===== src/rtl/obi_arb_pkg.sv =====
// Shared types and constants for the two-master OBI memory arbiter.
// Master ids, master count and the round-robin pick helper live here.
package obi_arb_pkg;

  localparam int unsigned NUM_MASTERS = 2;

  typedef logic mst_id_t;

  localparam mst_id_t MST_INSTR = 1'b0;
  localparam mst_id_t MST_DATA  = 1'b1;

  // A sole requester wins; on a tie, or with nobody requesting, the master
  // that did not win last time is picked.
  function automatic mst_id_t rr_select(input logic [NUM_MASTERS-1:0] req,
                                        input mst_id_t last);
    if (req == 2'b01) return MST_INSTR;
    if (req == 2'b10) return MST_DATA;
    return mst_id_t'(~last);
  endfunction

endpackage


===== src/rtl/obi_id_fifo.sv =====
// In-order FIFO of granted master ids, one entry per outstanding transaction.
// Push and pop may happen together; pointers wrap modulo DEPTH.
module obi_id_fifo #(
  parameter int unsigned DEPTH = 2,
  parameter int unsigned WIDTH = 1
) (
  input  logic             clk_i,
  input  logic             rst_ni,
  input  logic             i_push,
  input  logic             i_pop,
  input  logic [WIDTH-1:0] i_data,
  output logic             o_full,
  output logic             o_empty,
  output logic [WIDTH-1:0] o_head
);

  localparam int unsigned PTR_W = (DEPTH > 1) ? $clog2(DEPTH) : 1;
  localparam int unsigned CNT_W = $clog2(DEPTH + 1);
  localparam logic [PTR_W-1:0] LAST_PTR = PTR_W'(DEPTH - 1);

  logic [WIDTH-1:0] r_mem [DEPTH];
  logic [PTR_W-1:0] r_wr_ptr;
  logic [PTR_W-1:0] r_rd_ptr;
  logic [CNT_W-1:0] r_count;
  logic             w_push;
  logic             w_pop;

  function automatic logic [PTR_W-1:0] next_ptr(input logic [PTR_W-1:0] ptr);
    return (ptr == LAST_PTR) ? '0 : ptr + PTR_W'(1);
  endfunction

  assign o_full  = (r_count == CNT_W'(DEPTH));
  assign o_empty = (r_count == '0);
  assign o_head  = r_mem[r_rd_ptr];
  assign w_push  = i_push & ~o_full;
  assign w_pop   = i_pop & ~o_empty;

  // NOTE: sequential state uses non-blocking assignments so every flop samples
  // pre-edge values regardless of statement order.
  always_ff @(posedge clk_i or negedge rst_ni) begin
    if (!rst_ni) begin
      r_wr_ptr <= '0;
      r_rd_ptr <= '0;
      r_count  <= '0;
    end else begin
      if (w_push) r_wr_ptr <= next_ptr(r_wr_ptr);
      if (w_pop)  r_rd_ptr <= next_ptr(r_rd_ptr);
      unique case ({w_push, w_pop})
        2'b10:   r_count <= r_count + CNT_W'(1);
        2'b01:   r_count <= r_count - CNT_W'(1);
        default: r_count <= r_count;
      endcase
    end
  end

  // NOTE: storage is left unreset; an entry is only read after it was written,
  // since the count gates every pop.
  always_ff @(posedge clk_i) begin
    if (w_push) r_mem[r_wr_ptr] <= i_data;
  end

endmodule


===== src/rtl/cv32e_obi_mem_arbiter.sv =====
// Round-robin arbiter merging the instruction-side and data OBI masters onto
// one slave port, routing responses back in order through an id FIFO.
module cv32e_obi_mem_arbiter
  import obi_arb_pkg::*;
#(
  parameter int unsigned ADDR_WIDTH      = 32,
  parameter int unsigned DATA_WIDTH      = 32,
  parameter int unsigned BE_WIDTH        = 4,
  parameter int unsigned MAX_OUTSTANDING = 2
) (
  input  logic                                    clk_i,
  input  logic                                    rst_ni,
  input  logic [NUM_MASTERS-1:0]                  m_req_i,
  input  logic [NUM_MASTERS-1:0][ADDR_WIDTH-1:0]  m_addr_i,
  input  logic [NUM_MASTERS-1:0]                  m_we_i,
  input  logic [NUM_MASTERS-1:0][BE_WIDTH-1:0]    m_be_i,
  input  logic [NUM_MASTERS-1:0][DATA_WIDTH-1:0]  m_wdata_i,
  output logic [NUM_MASTERS-1:0]                  m_gnt_o,
  output logic [NUM_MASTERS-1:0]                  m_rvalid_o,
  output logic [DATA_WIDTH-1:0]                   m_rdata_o,
  output logic                                    s_req_o,
  output logic [ADDR_WIDTH-1:0]                   s_addr_o,
  output logic                                    s_we_o,
  output logic [BE_WIDTH-1:0]                     s_be_o,
  output logic [DATA_WIDTH-1:0]                   s_wdata_o,
  input  logic                                    s_gnt_i,
  input  logic                                    s_rvalid_i,
  input  logic [DATA_WIDTH-1:0]                   s_rdata_i
);

  logic    r_locked;
  mst_id_t r_lock_id;
  mst_id_t r_last;
  mst_id_t w_sel;
  mst_id_t w_head;
  logic    w_full;
  logic    w_empty;
  logic    w_s_req;
  logic    w_handshake;
  logic    w_pop;

  // A request left waiting for grant keeps its master selected.
  assign w_sel       = r_locked ? r_lock_id : rr_select(m_req_i, r_last);
  assign w_s_req     = rst_ni & m_req_i[w_sel] & ~w_full;
  assign w_handshake = w_s_req & s_gnt_i;
  assign w_pop       = s_rvalid_i & ~w_empty;

  assign s_req_o   = w_s_req;
  assign s_addr_o  = m_addr_i[w_sel];
  assign s_we_o    = m_we_i[w_sel];
  assign s_be_o    = m_be_i[w_sel];
  assign s_wdata_o = m_wdata_i[w_sel];
  assign m_rdata_o = s_rdata_i;

  // NOTE: every output of this block gets a default first, so no path leaves
  // a bit unassigned and no latch is inferred.
  always_comb begin
    m_gnt_o    = '0;
    m_rvalid_o = '0;
    if (w_handshake) m_gnt_o[w_sel]     = 1'b1;
    if (w_pop)       m_rvalid_o[w_head] = 1'b1;
  end

  always_ff @(posedge clk_i or negedge rst_ni) begin
    if (!rst_ni) begin
      r_locked  <= 1'b0;
      r_lock_id <= MST_INSTR;
      r_last    <= MST_DATA;
    end else begin
      r_locked  <= w_s_req & ~s_gnt_i;
      r_lock_id <= w_sel;
      if (w_handshake) r_last <= w_sel;
    end
  end

  obi_id_fifo #(
    .DEPTH (MAX_OUTSTANDING),
    .WIDTH ($bits(mst_id_t))
  ) u_id_fifo (
    .clk_i   (clk_i),
    .rst_ni  (rst_ni),
    .i_push  (w_handshake),
    .i_pop   (w_pop),
    .i_data  (w_sel),
    .o_full  (w_full),
    .o_empty (w_empty),
    .o_head  (w_head)
  );

`ifndef SYNTHESIS
  always @(posedge clk_i) begin
    if (rst_ni && s_rvalid_i)
      assert (!w_empty) else $warning("s_rvalid_i with no outstanding transaction ignored");
  end
`endif

endmodule

===== config.mk =====
export PLATFORM = ihp-sg13g2
export DESIGN_NAME = cv32e_obi_mem_arbiter
export DESIGN_NICKNAME = d
export VERILOG_FILES = /design/src/rtl/obi_arb_pkg.sv /design/src/rtl/obi_id_fifo.sv /design/src/rtl/cv32e_obi_mem_arbiter.sv
export SDC_FILE = /design/constraint.sdc
export NUM_CORES = 1
export LEC_CHECK = 0
export CAP_MARGIN = 20
export CELL_PAD_IN_SITES_DETAIL_PLACEMENT = 2
export CELL_PAD_IN_SITES_GLOBAL_PLACEMENT = 2
export CORE_MARGIN = 20
export CORE_UTILIZATION = 31
export CTS_BUF_LIST = sg13g2_buf_8
export DETAILED_ROUTE_END_ITERATION = 12
export DONT_BUFFER_PORTS = 1
export PLACE_DENSITY = 0.85
export SLEW_MARGIN = 20
export SYNTH_ARGS = -nofsm -noshare
export SYNTH_HDL_FRONTEND = slang
export SYNTH_SLANG_ARGS = --single-unit

===== constraint.sdc =====
create_clock -name clk_i -period 1.9 [get_ports clk_i]
set_input_delay 0.38 -clock clk_i [delete_from_list [all_inputs] [get_ports clk_i]]
set_output_delay 0.38 -clock clk_i [all_outputs]
set_load 0.03 [all_outputs]

===== ihp-sg13g2_excerpts/config.mk =====
# Excerpt of ihp-sg13g2/config.mk
# The design's config.mk overrides what is set with ?=.
export DONT_USE_CELLS += \
sg13g2_lgcp_1 \
sg13g2_sighold \
sg13g2_slgcp_1 \
sg13g2_dfrbp_2
export IO_PLACER_V ?= Metal2
export IO_PLACER_H ?= Metal3
export CORE_MARGIN ?= 17.5
export PLACE_DENSITY ?= 0.65
export MIN_ROUTING_LAYER    ?= Metal2
export MAX_ROUTING_LAYER    ?= Metal5

===== ihp-sg13g2_excerpts/tech.lef =====
# Excerpt of ihp-sg13g2/lef/sg13g2_tech.lef
LAYER Metal1
  TYPE ROUTING ;
  DIRECTION HORIZONTAL ;
  PITCH 0.42 ;
  WIDTH 0.16 ;
END Metal1
LAYER Metal2
  TYPE ROUTING ;
  DIRECTION VERTICAL ;
  PITCH 0.48 ;
  WIDTH 0.20 ;
END Metal2
LAYER Metal3
  TYPE ROUTING ;
  DIRECTION HORIZONTAL ;
  PITCH 0.42 ;
  WIDTH 0.20 ;
END Metal3
LAYER Metal4
  TYPE ROUTING ;
  DIRECTION VERTICAL ;
  PITCH 0.48 ;
  WIDTH 0.20 ;
END Metal4
LAYER Metal5
  TYPE ROUTING ;
  DIRECTION HORIZONTAL ;
  PITCH 0.42 ;
  WIDTH 0.20 ;
END Metal5
# Excerpt of ihp-sg13g2/lef/sg13g2_stdcell.lef
SITE CoreSite
  CLASS CORE ;
  SIZE 0.48 BY 3.78 ;
END CoreSite

===== ihp-sg13g2_excerpts/setRC.tcl =====
# Excerpt of ihp-sg13g2/setRC.tcl
# Resistance in kohm and capacitance in pF, per um of wire. Final timing uses extracted values instead.
set_layer_rc -layer Metal2 -resistance 2.53519E-03 -capacitance 1.69121E-04
set_layer_rc -layer Metal3 -resistance 1.54329E-03 -capacitance 1.82832E-04
set_layer_rc -layer Metal4 -resistance 6.31424E-04 -capacitance 1.66454E-04
set_layer_rc -layer Metal5 -resistance 6.84051E-04 -capacitance 8.57431E-05
set_wire_rc -signal -resistance 2.07259E-03 -capacitance 1.73072E-04
set_wire_rc -clock -resistance 2.48603E-03 -capacitance 1.44812E-04

===== ihp-sg13g2_excerpts/cells.lib =====
/* An excerpt, not the whole library; the values are those that the flow read. Cells: for some kinds
   of gate, the type with the most total area after synthesis. It also covers part of the worst
   setup path after synthesis. Some of that path's arcs have their delay table, with only the index
   points near the path's slews and loads. Of an arc's conditions, only those that set its delay on
   the path are kept. The other tables are samples, cut to their first index points. Other cells,
   attributes and tables are omitted. */
/* ihp-sg13g2/lib/sg13g2_stdcell_typ_1p20V_25C.lib */
library (sg13g2_stdcell_typ_1p20V_25C) {
  delay_model : table_lookup;
  capacitive_load_unit (1,pf);
  leakage_power_unit : "1pW";
  time_unit : "1ns";
  voltage_unit : "1V";
  nom_temperature : 25;
  nom_voltage : 1.2;
  operating_conditions (sg13g2_stdcell_typ_1p20V_25C) {
    process : 1;
    temperature : 25;
    voltage : 1.2;
  }
  power_lut_template (POWER_7x7ds1) {
    variable_1 : input_transition_time;
    variable_2 : total_output_net_capacitance;
  }
  lu_table_template (TIMING_DELAY_7x7ds1) {
    variable_1 : input_net_transition;
    variable_2 : total_output_net_capacitance;
  }
  cell (sg13g2_buf_1) {
    area : 7.2576;
    cell_leakage_power : 110.317;
    pin (X) {
      direction : "output";
      function : "A";
    }
    pin (A) {
      direction : "input";
      capacitance : 0.00226339;
      rise_capacitance : 0.00229273;
      fall_capacitance : 0.00223405;
    }
  }
  cell (sg13g2_buf_4) {
    area : 14.5152;
    pin (X) {
      direction : "output";
      function : "A";
      timing () {
        related_pin : "A";
        timing_sense : positive_unate;
        timing_type : combinational;
        cell_rise (TIMING_DELAY_7x7ds1) {
          index_1 ("0.0966, 0.174, 0.3294");
          index_2 ("0.001, 0.0936");
          values ( \
            "0.112562, 0.189354", \
            "0.142069, 0.221334", \
            "0.186016, 0.270647" \
          );
        }
      }
    }
    pin (A) {
      direction : "input";
      capacitance : 0.00370215;
      rise_capacitance : 0.0038592;
      fall_capacitance : 0.00354511;
    }
  }
  cell (sg13g2_dfrbpq_1) {
    area : 48.9888;
    cell_leakage_power : 510.516;
    pin (Q) {
      direction : "output";
      function : "IQ";
    }
    pin (CLK) {
      direction : "input";
      capacitance : 0.00276968;
      rise_capacitance : 0.00296935;
      fall_capacitance : 0.00253673;
    }
    pin (D) {
      direction : "input";
      capacitance : 0.00141962;
      rise_capacitance : 0.00140953;
      fall_capacitance : 0.00142972;
    }
    pin (RESET_B) {
      direction : "input";
      capacitance : 0.00508666;
      rise_capacitance : 0.00509659;
      fall_capacitance : 0.00507838;
    }
    ff (IQ,IQN) {
      clear : "RESET_B'";
      clocked_on : "CLK";
      next_state : "D";
    }
  }
  cell (sg13g2_inv_1) {
    area : 5.4432;
    pin (Y) {
      direction : "output";
      function : "!(A)";
      timing () {
        related_pin : "A";
        timing_sense : negative_unate;
        timing_type : combinational;
        cell_rise (TIMING_DELAY_7x7ds1) {
          index_1 ("0.0186, 0.0966");
          index_2 ("0.001, 0.0234, 0.039");
          values ( \
            "0.0205647, 0.0848969, 0.128137", \
            "0.0398334, 0.127379, 0.172342" \
          );
        }
      }
    }
    pin (A) {
      direction : "input";
      capacitance : 0.00286745;
      rise_capacitance : 0.0029192;
      fall_capacitance : 0.00281571;
    }
  }
  cell (sg13g2_mux2_1) {
    area : 18.144;
    cell_leakage_power : 246.339;
    pin (X) {
      direction : "output";
      function : "(!S*A0)+(S*A1)";
      timing () {
        related_pin : "S";
        timing_sense : negative_unate;
        timing_type : combinational;
        when : "(A0 * !A1)";
        cell_fall (TIMING_DELAY_7x7ds1) {
          index_1 ("0.0186, 0.0966, 0.174");
          index_2 ("0.001, 0.0234, 0.039");
          values ( \
            "0.138607, 0.204684, 0.240811", \
            "0.171992, 0.237997, 0.274246", \
            "0.193266, 0.259153, 0.295551" \
          );
        }
      }
      internal_power () {
        related_pin : "S";
        rise_power (POWER_7x7ds1) {
          index_1 ("0.0186, 0.0966");
          index_2 ("0.001, 0.0234, 0.039");
          values ( \
            "0.00907677, 0.00945737, 0.00948487", \
            "0.00898543, 0.00934673, 0.00940513" \
          );
        }
      }
    }
    pin (A0) {
      direction : "input";
      capacitance : 0.00278055;
      rise_capacitance : 0.00282301;
      fall_capacitance : 0.00273808;
    }
    pin (A1) {
      direction : "input";
      capacitance : 0.00288461;
      rise_capacitance : 0.0029269;
      fall_capacitance : 0.00284232;
    }
    pin (S) {
      direction : "input";
      capacitance : 0.00505031;
      rise_capacitance : 0.00509659;
      fall_capacitance : 0.00500403;
    }
  }
  cell (sg13g2_o21ai_1) {
    area : 9.072;
    pin (Y) {
      direction : "output";
      function : "!((A1+A2)*B1)";
      timing () {
        related_pin : "A1";
        timing_sense : negative_unate;
        timing_type : combinational;
        cell_rise (TIMING_DELAY_7x7ds1) {
          index_1 ("0.0186, 0.0966");
          index_2 ("0.001, 0.0234");
          values ( \
            "0.0668415, 0.223627", \
            "0.0953483, 0.256032" \
          );
        }
        cell_fall (TIMING_DELAY_7x7ds1) {
          index_1 ("0.0186, 0.0966");
          index_2 ("0.001, 0.0234, 0.039");
          values ( \
            "0.0463427, 0.141384, 0.206096", \
            "0.0732122, 0.176555, 0.241735" \
          );
        }
      }
    }
    pin (A1) {
      direction : "input";
      capacitance : 0.00337155;
      rise_capacitance : 0.00346418;
      fall_capacitance : 0.00327892;
    }
    pin (A2) {
      direction : "input";
      capacitance : 0.0033406;
      rise_capacitance : 0.00352754;
      fall_capacitance : 0.00315366;
    }
    pin (B1) {
      direction : "input";
      capacitance : 0.00320963;
      rise_capacitance : 0.00329962;
      fall_capacitance : 0.00311964;
    }
  }
}

### Yosys cells after proc, flatten, opt, wreduce, memory -nomap -nowiden

Memories as Yosys holds them, arrays and structs flattened.
Cells that the tools add are included.

| storage, ports and cells | value |
|---|---|
| latch bits | 0 |
| input bits | 176 |
| bits in registers | 7 |
| memories | 1 |
| bits in writable memories | 2 |
| logic and storage cells | 64 |
| bits in read-only memories | 0 |
| output and inout port bits | 106 |

| operators by class | value |
|---|---|
| multiply operators | 0 |
| bitwise logic cells | 11 |
| shift operators | 0 |
| div/mod/pow operators | 0 |
| order comparisons | 4 |
| equal/unequal tests | 5 |
| mux-type cells | 29 |
| reductions and logical operators | 4 |
| add/subtract/negate cells | 4 |

Memory list:

| name | depth | bits a word | read ports | clocked after memory_dff | wr ports | RTL line | source |
|---|---|---|---|---|---|---|---|
| u_id_fifo.r_mem | 2 | 1 | 1 | 0 | 1 | obi_id_fifo.sv:21 | `logic [WIDTH-1:0] r_mem [DEPTH];` |

Operators with widths:

| operator | count |
|---|---|
| $mux W32 | 4 |
| $mux W1 | 18 |
| $mux W4 | 2 |
| $and A1 B1 Y1 | 7 |
| $eq A2 B2 Y1 const B | 3 |
| $eq A2 B1 Y1 const B | 2 |
| $lt A1 B2 Y1 const B | 2 |
| $mux W2 | 2 |
| $not A1 Y1 | 4 |
| $pmux W2 S2 | 1 |
| $add A1 B1 Y1 const B | 2 |
| $add A2 B1 Y2 const B | 1 |
| $demux W1 S1 | 2 |
| $ge A1 B1 Y1 const B | 2 |
| $logic_and A1 B1 Y1 | 2 |
| $logic_not A2 Y1 | 1 |
| $reduce_bool A2 Y1 | 1 |
| $sub A2 B1 Y2 const B | 1 |

### Longest topological paths before layout

| logic depth | value |
|---|---|
| depth in word-level cells | 14 |
| gate-level depth with buffers | 6 |
| depth with buffers taken out | 4 |

### Hierarchy

From an unflattened synthesis, not the netlist that was laid out.

| unflattened totals | value |
|---|---|
| cell total of the unflattened synthesis | 167 |
| area total of the unflattened synthesis | 2652.7 sq um |

By module, submodules not included:

| module | area each (sq um) | instances | cells an instance | seq. area each (sq um) |
|---|---|---|---|---|
| cv32e_obi_mem_arbiter | 2113.8 | 1 | 137 | 147.0 |
| obi_id_fifo | 538.9 | 1 | 30 | 293.9 |

### Least setup slack after synthesis

Ideal clock, no wire load.

| timing path | value |
|---|---|
| path kind | input -> output |
| from | input m_req_i[0] |
| to | output s_addr_o[0] |
| arrival | 1123 ps |
| required time | 1520 ps |
| stages on the path | 6 |
| slack | 397 ps |
| path buffers | 2 |
| path through | inv_1 > o21ai_1 > o21ai_1 > buf_4 > buf_8 > mux2_1 |

| between the ends | value |
|---|---|
| word-level cells in the longest chain between the ends | 8 |
| elaborated cells between the ends (all ways) | 11 |
| classes of those cells | eq/ne (2); mux (9) |

Ends and longest elaborated chain:

| what | RTL line | source |
|---|---|---|
| start: declaration | cv32e_obi_mem_arbiter.sv:13 | `input logic [NUM_MASTERS-1:0] m_req_i,` |
| $eq A2 B2 Y1 | obi_arb_pkg.sv:17 | `if (req == 2'b10) return MST_DATA;` |
| $mux W1 (2 in a row) | obi_arb_pkg.sv:17 |  |
| $mux W1 | obi_arb_pkg.sv:18 | `return mst_id_t'(~last);` |
| $mux W1 * | obi_arb_pkg.sv:17 |  |
| $mux W1 * | cv32e_obi_mem_arbiter.sv:43 | `assign w_sel = r_locked ? r_lock_id : rr_select(m_req_i, r_last);` |
| $mux W32 (implied by the code) * (2 in a row) | cv32e_obi_mem_arbiter.sv:49 | `assign s_addr_o = m_addr_i[w_sel];` |
| end: declaration | cv32e_obi_mem_arbiter.sv:22 | `output logic [ADDR_WIDTH-1:0] s_addr_o,` |

Mark *: on every way between the ends. The rest lies on a longest branch, timed or not. The select of a mux whose other input is x is not followed.

### Worst setup path after layout

| timing path | value |
|---|---|
| from | input m_req_i[0] |
| to | output s_wdata_o[28] |

| between the ends | value |
|---|---|
| word-level cells in the longest chain between the ends | 8 |
| elaborated cells between the ends (all ways) | 11 |
| classes of those cells | eq/ne (2); mux (9) |

Ends and longest elaborated chain:

| what | RTL line | source |
|---|---|---|
| $eq A2 B2 Y1 | obi_arb_pkg.sv:17 |  |
| $mux W1 (2 in a row) | obi_arb_pkg.sv:17 |  |
| $mux W1 | obi_arb_pkg.sv:18 |  |
| $mux W1 * | obi_arb_pkg.sv:17 |  |
| $mux W1 * | cv32e_obi_mem_arbiter.sv:43 |  |
| $mux W32 (implied by the code) * (2 in a row) | cv32e_obi_mem_arbiter.sv:52 | `assign s_wdata_o = m_wdata_i[w_sel];` |
| end: declaration | cv32e_obi_mem_arbiter.sv:25 | `output logic [DATA_WIDTH-1:0] s_wdata_o,` |

Marked as above.

### Cells and area after synthesis, for the excerpt's cell types

Cells by type:

| cell type | count | area (sq um) |
|---|---|---|
| mux2_1 | 72 | 1306.4 |
| dfrbpq_1 | 9 | 440.9 |
| buf_1 | 32 | 232.2 |
| o21ai_1 | 5 | 45.4 |
| inv_1 | 4 | 21.8 |
| buf_4 | 1 | 14.5 |
| types not in the excerpt (17) | 39 | 453.6 |
| all cells | 162 | 2514.8 |

### Cell delays on the worst setup path before layout

Ideal clock, no wire load.

| start of the path | value |
|---|---|
| path kind | input -> output |
| input arrival | 0.3800 ns |

Arc by arc:

| cell type | arc | transitions | input slew (ns) | fanout | load capacitance (pF) | arc delay (ns) | arrival at the output (ns) |
|---|---|---|---|---|---|---|---|
| inv_1 | A -> Y | fall -> rise | 0.0000 | 2 | 0.0064 | 0.0303 | 0.4103 |
| o21ai_1 | A1 -> Y | rise -> fall | 0.0305 | 1 | 0.0033 | 0.0602 | 0.4705 |
| o21ai_1 | A1 -> Y | fall -> rise | 0.0408 | 3 | 0.0092 | 0.1326 | 0.6032 |
| buf_4 | A -> X | rise -> rise | 0.1280 | 10 | 0.0690 | 0.1817 | 0.7848 |
| buf_8 | A -> X | rise -> rise | 0.0859 | 10 | 0.0510 | 0.1083 | 0.8932 |
| mux2_1 | S -> X | rise -> fall | 0.0411 | 1 | 0.0300 | 0.2296 | 1.1228 |

| end of the path | value |
|---|---|
| arrival | 1.1228 ns |
| required time | 1.5200 ns |
| slack | 0.3972 ns |

==> flow_metrics.tcl <==
set metrics [dict create \
    status "completed" \
    synth_top_area_cell "mux2_1" \
    final_hold_viol_count 0 \
    holdPathStages 1 \
    timing.hold.ws_ns 0.3048 \
    fillCellCount 535 \
    grt_pass1_wl_um 13770 \
    min_path_type "flop to flop" \
    placement_rows 23 \
    antenna_found_initial 0 \
    antennaDiodeCount 0 \
    synth-seq-cells 9 \
    skew_ns 0.0005273 \
    wirelength_um 10160 \
    critPathBufInv 5 \
    final_layout_size_suffix_gt1_share_pct 8.633 \
    start_util_pct 32.23 \
    synthesis.area_um2 2515 \
    rsz0062_at_grt "false" \
    rr_startpoint "u_id_fifo.r_count[0]" \
    ys_top_cells_by_area "mux2_1 (52%), dfrbpq_1 (18%), buf_1 (9.2%)" \
    wl_per_cell_um 73.09 \
    r2r_setup_slack_ns 0.83 \
    grt_pass1_vias 1174 \
    clock_path_buffers 2 \
    yosysMostFrequentCell "mux2_1" \
    crit_type "input pin to primary output" \
    synth_top_area_share_pct 51.95 \
    finalPower_mw 1.360 \
    io_buffers 0 \
    grt_max_degree 11 \
    path_cells "inv_1 > o21ai_1 > o21ai_1 > buf_2 > buf_8 > buf_8 > buf_2 > mux2_1" \
    routed_via_density 7.712 \
    track_usage_pct 7.805 \
    drv_fanout 0 \
    area_growth_pct -3.752 \
    worst_slew_pin_slew_ns 0.3047 \
    power.density_nw_per_um2 562.0 \
    endpoint_kind "primary output" \
    setup-violations-final 0 \
    drt-metal2-wl_um 5479 \
    core_area_um2 7804 \
    synth_commonest_cells "mux2_1 (72), buf_1 (32), dfrbpq_1 (9)" \
    ant_nets 0 \
    drt_first_pass_iters 4 \
    post-route-period-util_pct 96.10 \
    timing.fmax_ghz 0.5476 \
    min_period_ns 1.826 \
    crit_slowest_cell "mux2_1" \
    dr_wl_metal3_um 4640 \
    rr_worst_depth 4 \
    die_area_um2 16920 \
    vias 1072 \
    die_h_um 130.1 \
    cts_resized 0 \
    cts_hold_buf 0 \
    gr-total-overflow 0 \
    clkTransAtPathRegs_ns 0.02 \
    cts.sinks 9 \
    n_tap_cell 0 \
    synthFlopType "dfrbpq_1" \
    seq_area_frac_synth_pct 17.53 \
    die_w_um 130.1 \
    crit_fanout 8 \
    critPathRequiredTime_ns 1.52 \
    r2r-end "u_id_fifo.r_mem[0]" \
    maxCapViolCount 0 \
    clock_latency_ns 0.12 \
    relSlewSlack_pct 87.85 \
    setup_tns_ns 0 \
    metal4_length_um 39 \
    globalplace.congestion 0.7570 \
    h-tree-depth 1 \
    post_cts.repair.setup_buffers 0 \
    cts_root_buf "buf_8" \
    leakage_nw 347.4 \
    drc_errors 0 \
    cts_tree "done" \
    start_kind "input pin" \
    drv_slew 0 \
    critPathTopFamily "buffers and inverters" \
    critical_path_arrival_ns 1.45 \
    drtIter0Drc 56 \
    whs_endpoint "u_id_fifo.r_rd_ptr" \
    synth_area_per_cell_um2 15.52 \
    cpPeakStageDelay_ns 0.28 \
    num_io_pins 282 \
    syn-instance-count 162 \
    hp-start "u_id_fifo.r_rd_ptr" \
    yosysUniqueCellTypes 23 \
    yosysWarnings 1 \
    nets 316 \
    ir_drop_mv 4.259 \
    dpl.hpwl_um 9613 \
    cts_buffers 3 \
]
[cell usage in the layout, fill, tap and decap left out, types with 2 or more instances in the layout]
cell type	n
mux2_1	72
buf_8	10
dfrbpq_1	9
inv_1	5
o21ai_1	5
a21oi_1	5
nor2_1	5
nor3_1	4
xnor2_1	4
nand2b_1	3
buf_1	3
nor2b_1	2
buf_2	2
tiehi	2
[per-stage QoR]
| step | util (%) | setup WS, ns | area, um^2 | std cells |
|---|---|---|---|---|
| after floorplan | - | 0.3972 | 2522 | 163 |
| after global placement | 30.04 | 0.09123 | 2344 | 135 |
| after detailed placement | 30.04 | 0.06865 | 2344 | 135 |
| after CTS | 31.02 | 0.06672 | 2420 | 139 |
| after global routing | 31.02 | 0.005222 | 2420 | 139 |
| final | 31.02 | 0.07401 | 2420 | 139 |
[sequential cells by signal, indices dropped and copies added (netlist names)]
register / flops
u_id_fifo.r_count: 2
u_id_fifo.r_mem: 2
r_locked: 1
r_last: 1
u_id_fifo.r_rd_ptr: 1
u_id_fifo.r_wr_ptr: 1
r_lock_id: 1
[layer usage]
layer	vias up	track usage [%]	share of wire [%]
Metal2	566	19.66	54
Metal1	498	-	-
Metal3	8	12.49	46
Metal4	0	0	0.38
Metal5	-	0	0
[where the power goes]
group / internal [mW] / switching (mW)
Sequential: 0.340 / 0.0298
Clock: 0.118 / 0.0530
Combinational: 0.351 / 0.469
Total: 0.808 / 0.551
[worst register-to-register path, stage delays in order (launching register included)]
cell and delay [ns]:
dfrbpq_1 0.24, nand2b_1 0.11, nand4_1 0.23, nor3_1 0.17, mux2_1 0.20
[cell families after synthesis]
kind of cell           after synthesis  synth area share [%]
multiplexers                        72                 51.95
buffers and inverters               44                 16.09
AND/OR/NAND/NOR                     21                 7.720
AO/OA/AOI/OAI                       11                 4.113
flip-flops                           9                 17.53
XOR/XNOR                             4                 2.309
other                                1                0.2886
[how the worst max path moves through the flow]
stage,start,end,slack (ns),cells past startpoint
2_1_floorplan,m_req_i[0],s_addr_o[0],0.40,6
3_3_place_gp,m_req_i[0],s_addr_o[29],0.09,8
3_5_place_dp,m_req_i[0],s_wdata_o[28],0.07,8
4_1_cts,m_req_i[0],s_wdata_o[28],0.07,8
5_1_grt,m_req_i[0],s_wdata_o[28],0.005,8
6_report,m_req_i[0],s_wdata_o[28],0.07,8
[final cells by class]
type	count	area, um^2	share of cell area [%]
Multi-Input combinational cell	108	1662	68.67
Clock buffer	3	70.76	2.924
Tie cell	2	14.52	0.5997
Clock inverter	1	5.443	0.2249
Inverter	4	21.77	0.8996
Sequential cell	9	440.9	18.22
Timing Repair Buffer	12	205.0	8.471
No activity file was read; power rests on OpenSTA's default activity.
